==> config.mk <==
export PLATFORM = ihp-sg13g2
export DESIGN_NAME = instr_fetch
export DESIGN_NICKNAME = d
export VERILOG_FILES = /design/src/rtl/instr_fetch.sv
export SDC_FILE = /design/constraint.sdc
export NUM_CORES = 1
export LEC_CHECK = 0
export BUFFER_PORTS_ARGS = -buffer_cell sg13g2_buf_4
export CORE_ASPECT_RATIO = 1.2
export CORE_UTILIZATION = 64
export DETAILED_ROUTE_END_ITERATION = 10
export HOLD_SLACK_MARGIN = 0.06
export PLACE_DENSITY_LB_ADDON = 0.1
export SKIP_LAST_GASP = 1
export SYNTH_ARGS = -nofsm -noshare
export SYNTH_HDL_FRONTEND = slang
export SYNTH_SLANG_ARGS = --single-unit
==> constraint.sdc <==
create_clock -name clock -period 3.3 [get_ports clock]
set_input_delay 0.495 -clock clock [delete_from_list [all_inputs] [get_ports clock]]
set_output_delay 0.495 -clock clock [all_outputs]
set_load 0.02 [all_outputs]
==> src/rtl/instr_fetch.sv <==
//------------------------------------------------------------------------------
// Module      : instr_fetch
// Description : Fetch stage holding the PC and a word-addressed instruction
//               memory. It supports stall, branch bubble and a halt on opcode F.
// Revision    : 1.0 - initial release
//------------------------------------------------------------------------------
`default_nettype none

module instr_fetch #(
    parameter int          IMEM_DEPTH = 16,
    parameter logic [15:0] RESET_PC   = 16'h0000
) (
    input  logic                          clock,
    input  logic                          reset,
    input  logic                          stall,
    input  logic                          branch_taken,
    input  logic [15:0]                   branch_target,
    input  logic                          imem_we,
    input  logic [$clog2(IMEM_DEPTH)-1:0] imem_addr,
    input  logic [15:0]                   imem_wdata,
    output logic [15:0]                   PC,
    output logic [15:0]                   IR,
    output logic [15:0]                   IR_PC,
    output logic                          valid,
    output logic                          halted
);

    localparam int AW = $clog2(IMEM_DEPTH);

    typedef enum logic [0:0] {
        S_RUN  = 1'b0,
        S_HALT = 1'b1
    } state_t;

    state_t        state_q, state_d;
    logic [15:0]   pc_q, pc_d;
    logic [15:0]   ir_q, ir_d;
    logic [15:0]   ir_pc_q, ir_pc_d;
    logic          valid_q, valid_d;
    logic          halted_q, halted_d;

    logic [15:0]   mem_q [IMEM_DEPTH];
    logic [AW-1:0] rd_idx;
    logic [15:0]   fetch_word;

    // Higher PC bits are dropped so addresses alias modulo the memory size.
    assign rd_idx     = pc_q[AW:1];
    assign fetch_word = mem_q[rd_idx];

    // Contents survive reset; the read above sees the pre-write word.
    always_ff @(posedge clock) begin
        if (imem_we) begin
            mem_q[imem_addr] <= imem_wdata;
        end
    end

    always_ff @(posedge clock) begin
        if (reset) begin
            state_q  <= S_RUN;
            pc_q     <= RESET_PC;
            ir_q     <= 16'h0000;
            ir_pc_q  <= 16'h0000;
            valid_q  <= 1'b0;
            halted_q <= 1'b0;
        end else begin
            state_q  <= state_d;
            pc_q     <= pc_d;
            ir_q     <= ir_d;
            ir_pc_q  <= ir_pc_d;
            valid_q  <= valid_d;
            halted_q <= halted_d;
        end
    end

    always_comb begin
        state_d  = state_q;
        pc_d     = pc_q;
        ir_d     = ir_q;
        ir_pc_d  = ir_pc_q;
        valid_d  = valid_q;
        halted_d = halted_q;

        case (state_q)
            S_RUN: begin
                if (branch_taken) begin
                    pc_d    = branch_target & 16'hFFFE;
                    ir_d    = 16'h0000;
                    valid_d = 1'b0;
                end else if (!stall) begin
                    ir_d    = fetch_word;
                    ir_pc_d = pc_q;
                    pc_d    = pc_q + 16'd2;
                    valid_d = 1'b1;
                    if (fetch_word[15:12] == 4'hF) begin
                        state_d  = S_HALT;
                        halted_d = 1'b1;
                    end
                end
            end
            S_HALT: begin
                // A stall keeps the halt instruction on offer; otherwise retire it.
                valid_d = valid_q & stall;
            end
            default: begin
                state_d = S_RUN;
            end
        endcase
    end

    assign PC     = pc_q;
    assign IR     = ir_q;
    assign IR_PC  = ir_pc_q;
    assign valid  = valid_q;
    assign halted = halted_q;

endmodule

`default_nettype wire

==> metrics.md, run 1 <==
| Metric | Value |
|---|---|
| TritonCTS Buffers | 48 |
| Overflow after GRT | 0 |
| Switching power | 1.713 mW |
| H-tree levels | 3 |
| Main area contributors after synthesis | dfrbpq_1 (58%), mux2_1 (18%), mux4_1 (11%) |
| DRT Pass-1 Iters | 4 |
| Synth Warn # | 1 |
| Count of final setup violators | 0 |
| Switching Share | 16.48% |
| DIE AREA | ~56000 um^2 |
| Hold Vio Cnt, Final | 0 |
| Largest net degree at the start of global routing | 9 |
| Clk root buf | buf_8 |
| Seq pwr share | about three fifths |
| Cell repeated most along the worst path | mux4_1 |
| Initial Util | 65.71% |
| Syn avg cell area | 25.97 um^2 |
| Post-synth top area share | around three fifths |
| CTS-repair resized insts | 0 |
| PwrDens | 332.4 nW/um^2 |
| Core footprint | roughly 39000 um^2 |
| Slowest-stage cell, CP | buf_1 |
| DRC | 0 |
| Hpwl dp | ~33000 um |
| Clock sink total | 309 |
| Worst path buffer plus inverter count | 2 |
| Clk pwr share | roughly 29% |
| Internal | ~8.7 mW |
| Post-Synthesis Cells | between 900 and 1k |
| GPL Wtd Cong | 0.4672 |
| Tcrit/Tclk final | 58.20% |
| Clock buffer depth | 3 |
| Min-Delay Path Class | reg -> reg |
| TAP cells | 0 |
| Vias | 8688 |
| Max Fclk | 520.7 MHz |
| Final Power | 10.39 mW |
| CP top delay family | buffers and inverters |
| Slew Limit Fails | 0 |
| Vias in the first global route | ~9.4k |
| Yosys reg bits | 309 |
| CP Max Fanout | 8 |
| Most frequent cells in the layout | dfrbpq_1 (309), tiehi (309), mux2_1 (263), buf_1 (110), buf_4 (88) |
| Primary FF master, synth | dfrbpq_1 |
| Post-route ant nets | 0 |
| Drt wl/cell | between 30 and 40 um |
| Rel. slew slack | 70.04% |
| Nets | about 1.5k |
| Die X | ~220 um |
| Maximum VDD drop | 5.626 mV |
| DR vias/cell | 6.021 |
| Area delta synth->final | 20.73% |
| Status | completed |
| Critical path class | reg -> reg |
| RSZ-0062 raised after global routing | no |
| Max-cap violations | 0 |
| Worst path required time | 3.48 ns |
| Final Skew | 0.006414 ns |
| Max-fanout violation count | 0 |
| Later-pin clock latency in the skew report | 0.31 ns |
| Mapped cell area | 25890 um^2 |
| Number of port buffers | 87 |
| CTS tree | done |
| Critical path capture point type | register |
| I/O pin cnt | 91 |
| Worst-Margin Slew | 0.7512 ns |
| CP peak stage delay | 0.40 ns |
| Startpoint class of the critical path | register |
| Top cell type by total area after synthesis | dfrbpq_1 |
| GRT Util Overall | a little over a tenth |
| Sequential share of the synthesized area | between 50 and 60% |
| Die height | approximately 260 um |
| Detailed Route WL | 45350 um |
| Placement Rows | 57 |
| Antenna cells | 0 |
| Share of layout cells above drive strength 1 | 9.910% |
| Arrival time at the worst endpoint | 2.10 ns |
| Antenna violations before repair | 0 |
| Cell Chain, Critical Path | buf_2 > buf_1 > mux4_1 > mux4_1 > a22oi_1 > nor2_1 |
| Min cycle time layout | 1.921 ns |
| First-pass GRT wire length | 69350 um |
| Starting DRT DRC Count | 463 |
| Worst-path clk slew | 0.03 ns |
| Distinct cell type count after synthesis | 33 |
| Hold_buf cts | 0 |
| Post-CTS Setup Bufs | 0 |
| Leak | roughly 750 nW |
| Comb pwr share | between 10 and 15% |
| Setup TNS | 0 ns |
synthesized netlist by cell type (2+ instances only):
master / number
or2_1: 4
and2_1: 4
nand4_1: 2
dfrbpq_1: 309
nand3b_1: 3
inv_1: 4
a21oi_1: 36
nand3_1: 4
nor4_1: 3
nor2_1: 46
buf_2: 36
nor2b_1: 8
nand2_1: 43
a221oi_1: 2
nand2b_1: 11
buf_8: 5
mux2_1: 263
a21o_1: 8
a22oi_1: 24
buf_4: 6
o21ai_1: 13
buf_1: 65
nor3_1: 14
mux4_1: 75
stage by stage:
step	setup WS [ns]	hold slack, ns	std cells	util (%)	instance area [um^2]
final	1.379	0.3029	1443	79.34	31260
after global routing	1.272	0.3076	1443	79.34	31260
after CTS	1.364	0.3036	1443	79.34	31260
after detailed placement	1.230	0.2957	1393	74.14	29210
after global placement	1.223	0.2876	1393	74.14	29210
after floorplan	1.902	0.2986	1306	-	28140
worst register-to-register path, delay by kind of cell, from the launching register on:
| family | cells | stage delay [ns] |
|---|---|---|
| muxes | 2 | 0.60 |
| and+or+nand+nor | 1 | 0.05 |
| buffers and inverters | 2 | 0.67 |
| DFF | 1 | 0.37 |
| AOI/OAI and AO/OA | 1 | 0.11 |
cells by family (layout without fill, tap and decap cells):
family                 after synthesis  after routing  synth area share (%)
muxes                              338            338                 29.47
DFF                                309            309                 58.46
and+or+nand+nor                    147            147                 4.716
buffers and inverters              117            254                 4.015
AOI/OAI and AO/OA                   84             84                 3.283
other                                2            311               0.05606
final timing paths:
kind	start	depth (start not counted)	end	slack, ns
worst max register to register	register	6	IR[7]$_SDFFE_PP0P_	1.38
worst max-delay path	register	6	IR[7]$_SDFFE_PP0P_	1.38
worst min-delay path	IR_PC[7]$_SDFFE_PP0P_	2	IR_PC[7]$_SDFFE_PP0P_	0.30
worst min register to register	IR_PC[7]$_SDFFE_PP0P_	2	IR_PC[7]$_SDFFE_PP0P_	0.30
registers in the layout, summed over array words and instances, names as in the netlist, named ones only:
signal	flops
mem_q	256
IR	16
IR_PC	15
PC	15
halted	1
state_q	1
valid	1
per-layer routing:
| metal | vias to the layer above | GRT usage (%) | routed length [um] |
|---|---|---|---|
| Metal1 | 4517 | - | - |
| Metal5 | - | 0 | 13 |
| Metal4 | 2 | 0.04722 | 760 |
| Metal3 | 132 | 16.69 | 19760 |
| Metal2 | 4037 | 27.59 | 24820 |
power groups by stage:
| stage | Clock [mW] | Combinational [mW] | Sequential [mW] |
|---|---|---|---|
| after global placement | 0 | 1.03 | 6.31 |
| after detailed placement | 0 | 1.05 | 6.34 |
| after CTS | 3.04 | 1.06 | 6.30 |
| final | 3.03 | 1.07 | 6.30 |
| after floorplan | 0 | 0.836 | 6.23 |
| after global routing | 3.17 | 1.15 | 6.35 |
final cells by class:
cell class | instances | area [um^2]
Clock buffer | 50 | 2050
Fill cell | 1390 | 8141
Inverter | 4 | 21.77
Multi-Input combinational cell | 569 | 9702
Sequential cell | 309 | 15140
Tie cell | 311 | 2257
Timing Repair Buffer | 200 | 2094
Note: power is estimated with default switching activity, not from simulation.
==> inputs of run 2 (changes only) <==
- ABC_AREA: default -> 1
- CORE_UTILIZATION: 64 -> 54
- clock period: 3.3 -> 1.6 ns (I/O delays scaled with it)
==> run 2 against run 1 <==
Compared with the run above: critical path depth is 5 higher; maximum frequency up 28%; sequential share of layout area decreased by 2.5 points; largest power group unchanged; register-to-register slack lost 1.3 ns; combinational power grew 110%; hold slack got worse by 0.19 ns; global-route usage fell by 0.47 points; die area increased by 19%; clock power is 110% higher; critical endpoint is now PC[15]$_SDFFE_PP0P_; worst setup slack worse by 1.3 ns; wire length up 15%; area after synthesis is 3.2% higher.
==> metrics.md, run 2 <==
| Metric | Value |
|---|---|
| Status | completed |
| Worst-path clk slew | 0.03 ns |
| RSZ-0062 raised after global routing | yes |
| TritonCTS Buffers | between 40 and 50 |
| Hold_buf cts | 0 |
| Synth Warn # | 1 |
| Yosys reg bits | a little over 300 |
| Tcrit/Tclk final | 93.76% |
| Die height | 278.6 um |
| GPL Wtd Cong | 0.5212 |
| Distinct cell type count after synthesis | 28 |
| Maximum VDD drop | 10.82 mV |
| DRC | 0 |
| Post-Synthesis Cells | 1698 |
| Critical path capture point type | register |
| Post-route ant nets | 0 |
| Worst path required time | 1.77 ns |
| Sequential share of the synthesized area | 56.67% |
| Drt wl/cell | 23.35 um |
| Main area contributors after synthesis | dfrbpq_1 (57%), o21ai_1 (11%), nand2_1 (8.3%) |
| Switching Share | 18.47% |
| Largest net degree at the start of global routing | 9 |
| Final WS setup | 0.09982 ns |
| Hpwl dp | 40610 um |
| Min cycle time layout | 1.500 ns |
| Count of final setup violators | 0 |
| Initial Util | 54.51% |
| H-tree levels | 3 |
| Setup TNS | 0 ns |
| Clock buffer depth | 3 |
| Critical path class | reg -> reg |
| Area delta synth->final | 23.55% |
| Max Fclk | roughly 670 MHz |
| Core footprint | a little under 50000 um^2 |
| Internal | 17.37 mW |
| CP Max Fanout | 4 |
| Top cell type by total area after synthesis | dfrbpq_1 |
| Startpoint class of the critical path | register |
| GRT Util Overall | 10.32% |
| Cell types with the highest counts after synthesis | o21ai_1 (314), dfrbpq_1 (309), nand2_1 (304) |
| First-pass GRT wire length | 82560 um |
| Detailed Route WL | 52010 um |
| Nets | 2269 |
| Share of layout cells above drive strength 1 | around 8.4% |
| Primary FF master, synth | dfrbpq_1 |
| Filler cells | roughly 2.4k |
| Final cell count without fillers | 2228 |
| Overflow after GRT | 0 |
| Rel. slew slack | a little under nine tenths |
| Worst-Margin Slew | ~0.37 ns |
| Later-pin clock latency in the skew report | 0.30 ns |
| Min-Delay Path Class | in -> reg |
| Largest Register | mem_q |
| Number of flip-flops in the largest register | 256 |
| Placement Rows | 64 |
| Mapped cell area | 26710 um^2 |
| DIE AREA | 66320 um^2 |
| Antenna cells | 0 |
| Die X | 238.0 um |
| Arrival time at the worst endpoint | 1.67 ns |
| Number of placed cells counting well taps | 2176 |
| Leak | 1201 nW |
| Clk root buf | buf_8 |
| Seq pwr share | 59.7% |
| Syn avg cell area | 15.73 um^2 |
| CTS tree | done |
| I/O pin cnt | 91 |
| Slew Limit Fails | 0 |
| Hold Vio Cnt, Final | 0 |
| Vias in the first global route | 12.68k |
| Most frequent cells in the layout | o21ai_1 (314), tiehi (309), dfrbpq_1 (308), nand2_1 (304), buf_1 (182) |
| Starting DRT DRC Count | 584 |
| Number of port buffers | 87 |
| Commonest non-fill, non-tap cell in the layout | o21ai_1 |
| Post-synth top area share | about 57% |
| DRT Pass-1 Iters | 5 |
| Clock sink total | about 310 |
| Clk pwr share | between 20 and 30% |
| Switching power | ~4 mW |
| Max-cap violations | 0 |
| Antenna violations before repair | 0 |
| PwrDens | 645.6 nW/um^2 |
| Comb pwr share | about a tenth |
| DP Worst Slack | 0.09797 ns |
| Vias | 12.51k |
| Final Skew | 0.006175 ns |
| DR vias/cell | 5.614 |
| Max-fanout violation count | 0 |
| TAP cells | 0 |
| Count leader, synth | o21ai_1 |
==> run 2: cell types whose count changed after synthesis, moves of 24 or more <==
| cell | delta |
|---|---|
| buf_1 | +60 |
| buf_2 | -28 |
| nand2b_1 | +136 |
| mux4_1 | -75 |
| a21oi_1 | +91 |
| o21ai_1 | +301 |
| mux2_1 | -262 |
| a22oi_1 | -24 |
| nand2_1 | +261 |
| inv_1 | +98 |
| nand3_1 | +175 |
==> run 2: final cells by class <==
cell class	count	area [um^2]	share of cell area [%]
clock buffers	50	2050	6.213
tie cells	311	2257	6.839
flip-flops and latches	309	15140	45.87
repair buffers	311	3094	9.374
multi-input cells	1143	9890	29.97
inverters	104	571.5	1.732
==> run 2: worst paths after layout <==
kind                              start               endpoint  slack (ns)  cells after the start
hold reg to reg   mem_q[8][9]$_DFFE_PP_  mem_q[8][9]$_DFFE_PP_        0.29                      2
setup / recovery     PC[1]$_SDFFE_PP0P_    PC[15]$_SDFFE_PP0P_         0.1                     11
hold / removal            imem_wdata[8]  mem_q[5][8]$_DFFE_PP_        0.11                      3
setup reg to reg     PC[1]$_SDFFE_PP0P_    PC[15]$_SDFFE_PP0P_         0.1                     11
==> run 2: through the flow <==
step           util, %  power (mW)  hold WS, ns  area, um^2
6_report         67.35       21.31       0.1124       33000
5_1_grt          67.35       22.00      0.07248       33000
4_1_cts          67.28       21.31      0.07910       32970
3_5_place_dp     63.09       15.03       0.2791       30920
3_3_place_gp     63.09       14.92       0.2745       30920
2_1_floorplan        -       14.26       0.2657       28950
==> run 2: cell families after synthesis <==
| logic type | after synthesis | share of synthesized area [%] |
|---|---|---|
| XOR/XNOR | 2 | 0.1087 |
| AND/OR/NAND/NOR | 679 | 20.88 |
| other | 2 | 0.05434 |
| AO/OA/AOI/OAI | 461 | 15.97 |
| multiplexers | 1 | 0.06793 |
| flip-flops | 309 | 56.67 |
| buffers and inverters | 244 | 6.249 |
==> run 2: metal layers <==
| metal | GRT usage (%) | vias to the layer above | wire length [um] |
|---|---|---|---|
| Metal5 | 0 | - | 14 |
| Metal1 | - | 6659 | - |
| Metal3 | 17.56 | 190 | 24520 |
| Metal2 | 24.41 | 5654 | 26470 |
| Metal4 | 0.02647 | 4 | 1011 |
==> run 2: critical path, stage by stage (launching register included) <==
cell and delay (ns):
dfrbpq_1 0.21, nand2_2 0.08, nor3_2 0.10, nand4_1 0.12
buf_2 0.13, nor3_2 0.09, nand3_1 0.17, nor3_2 0.18
nand3_1 0.10, nand3_1 0.06, nand2_1 0.07, a21oi_2 0.07
==> run 2: timing repair <==
item                       CTS  global route
resized for setup            0             6
setup endpoints to repair    0             7
setup buffers                0             2
==> run 2: power groups by stage <==
stage	Sequential, mW	Clock (mW)	Combinational (mW)
6_report	12.7	6.30	2.28
5_1_grt	12.8	6.60	2.60
4_1_cts	12.7	6.33	2.27
3_5_place_dp	12.8	0	2.25
3_3_place_gp	12.8	0	2.17
2_1_floorplan	12.7	0	1.59
==> inputs of run 3 (changes only) <==
- ABC_AREA: 1 -> default
==> run 3 against run 2 <==
Compared with the run above: die area decreased by 2.6%; sequential power is essentially flat; count of clock-buffer cells in the layout unchanged; sequential share of layout area up 1.8 points; clock skew is 0.0049 ns higher; via count is 31% lower; first-iteration DRC count down 29%; maximum frequency grew 7.3%; register-to-register slack better by 0.10 ns; total power up 0.61%.
==> metrics.md, run 3 (synthesis results as in run 1) <==
| Metric | Value |
|---|---|
| Status | completed |
| Starting DRT DRC Count | 415 |
| Worst-Margin Slew | 0.3788 ns |
| Filler cells | 2062 |
| Nets | 1518 |
| Clk root buf | buf_8 |
| GPL Wtd Cong | 0.4593 |
| Worst R2R Setup Slack | 0.20 ns |
| Area of the multi-input gates | slightly below 10000 um^2 |
| CP startpoint | PC[3]$_SDFFE_PP0P_ |
| Hold_buf cts | 0 |
| Maximum VDD drop | 8.631 mV |
| Overflow after GRT | 0 |
| Most frequent cells in the layout | dfrbpq_1 (309), tiehi (309), mux2_1 (263), buf_1 (106), buf_4 (96) |
| DRC | 0 |
| Area delta synth->final | 22.57% |
| Setup TNS | 0 ns |
| Worst path required time | 1.78 ns |
| Arrival time at the worst endpoint | approximately 1.6 ns |
| Rel. slew slack | 84.89% |
| CTS tree | done |
| GRT Util Overall | a little under a tenth |
| Critical path capture point type | register |
| Clock sink total | 309 |
| RSZ-0062 raised after global routing | no |
| Max-fanout violation count | 0 |
| First-pass GRT wire length | 69260 um |
| Vias in the first global route | 9312 |
| Slowest-stage cell, CP | nor4_1 |
| H-tree levels | 3 |
| Min-Delay Path Class | in -> reg |
| Initial Util | 54.58% |
| Reg2reg end | PC[12]$_SDFFE_PP0P_ |
| Clock buffer depth | 3 |
| Post-route ant nets | 0 |
| Core footprint | 47440 um^2 |
| R2R Path Start | PC[3]$_SDFFE_PP0P_ |
| Drt wl/cell | ~31 um |
| Hold WS | slightly below 0.1 ns |
| I/O pin cnt | 91 |
| PwrDens | about 680 nW/um^2 |
| Final Skew | 0.01103 ns |
| Post-CTS Setup Bufs | 0 |
| CP peak stage delay | 0.30 ns |
| Max Fclk | 715.2 MHz |
| Worst path buffer plus inverter count | 1 |
| Placement Rows | 63 |
| Final WS setup | 0.2018 ns |
| Antenna cells | 0 |
| TritonCTS Buffers | 48 |
| Critical path class | reg -> reg |
| Min cycle time layout | 1.398 ns |
| Fin util | about two thirds |
| Number of flip-flops in the largest register | about 260 |
| Max-cap violations | 0 |
| TAP cells | 0 |
| Vias | 8594 |
| Tcrit/Tclk final | between 80 and 90% |
| CTS-repair resized insts | 0 |
| Worst r2r path cells | 6 |
| DIE AREA | 64570 um^2 |
| CP Max Fanout | 5 |
| Number of port buffers | 87 |
| Antenna violations before repair | 0 |
| Hold Vio Cnt, Final | 0 |
| Share of layout cells above drive strength 1 | around an eighth |
| DR vias/cell | 5.819 |
| Worst-path clk slew | roughly 0.03 ns |
| Startpoint class of the critical path | register |
| Setup crit end | PC[12]$_SDFFE_PP0P_ |
| Detailed Route WL | 45710 um |
| Die height | around 270 um |
| CP top delay family | simple AND/OR/NAND/NOR gates |
| Critical path depth in cells | 6 |
| Die X | 234.9 um |
| Slew Limit Fails | 0 |
| DP Worst Slack | 0.09931 ns |
| DRT Pass-1 Iters | 4 |
| Register Area | 15140 um^2 |
| Cell Chain, Critical Path | nand4_1 > buf_1 > nor4_1 > nand3b_1 > a21o_1 > a21oi_1 |
| Count of final setup violators | 0 |
| Largest Register | mem_q |
| Largest net degree at the start of global routing | 9 |
| Leak | 1221 nW |
| Hpwl dp | 34660 um |
| Later-pin clock latency in the skew report | 0.31 ns |
[run 3: cell types whose count changed in the layout (fill, tap and decap cells not counted), moves of 75 or more]
cell and delta:
nand2_1 -261, inv_1 -97, nand2b_1 -136, o21ai_1 -301
mux2_1 +262, a21oi_1 -91, buf_1 -76, nand3_1 -175
mux4_1 +75
[run 3: how the worst min path moves through the flow]
stage                                start                      to  slack (ns)  cells past startpoint
finish                               reset      PC[8]$_SDFFE_PP0P_         0.1                      2
global route                         reset      PC[8]$_SDFFE_PP0P_        0.09                      2
CTS                                  reset      PC[8]$_SDFFE_PP0P_        0.09                      2
detailed placement     halted$_SDFFE_PP0P_     halted$_SDFFE_PP0P_        0.29                      2
global placement     IR_PC[1]$_SDFFE_PP0P_   IR_PC[1]$_SDFFE_PP0P_        0.29                      2
floorplan           mem_q[12][0]$_DFFE_PP_  mem_q[12][0]$_DFFE_PP_        0.30                      1
[run 3: area by class of cell]
cell class | count | share of cell area (%)
repair buffers | 234 | 8.095
tie cells | 311 | 7.112
multi-input cells | 569 | 30.57
clock buffers | 50 | 6.460
flip-flops and latches | 309 | 47.70
inverters | 4 | 0.06860
[run 3: where the power goes]
part,switching (mW),internal [mW],total (mW)
Sequential,0.535,12.4,13.0
Combinational,0.799,1.42,2.22
Clock,2.18,4.08,6.26
Total,3.51,17.9,21.4
[run 3: stage by stage]
step / cells / power (mW) / cell area (um^2)
3_5_place_dp: 1427 / 15.26 / 29690
6_report: 1477 / 21.44 / 31740
2_1_floorplan: 1306 / 14.58 / 28140
4_1_cts: 1477 / 21.52 / 31740
3_3_place_gp: 1427 / 15.19 / 29690
5_1_grt: 1477 / 22.08 / 31740
[run 3: metal layers]
layer / vias up / GRT usage [%] / routed length, um
Metal4: 0 / 0.06617 / 648
Metal3: 101 / 14.62 / 20160
Metal1: 4596 / - / -
Metal2: 3897 / 23.31 / 24910
Metal5: - / 0 / 0
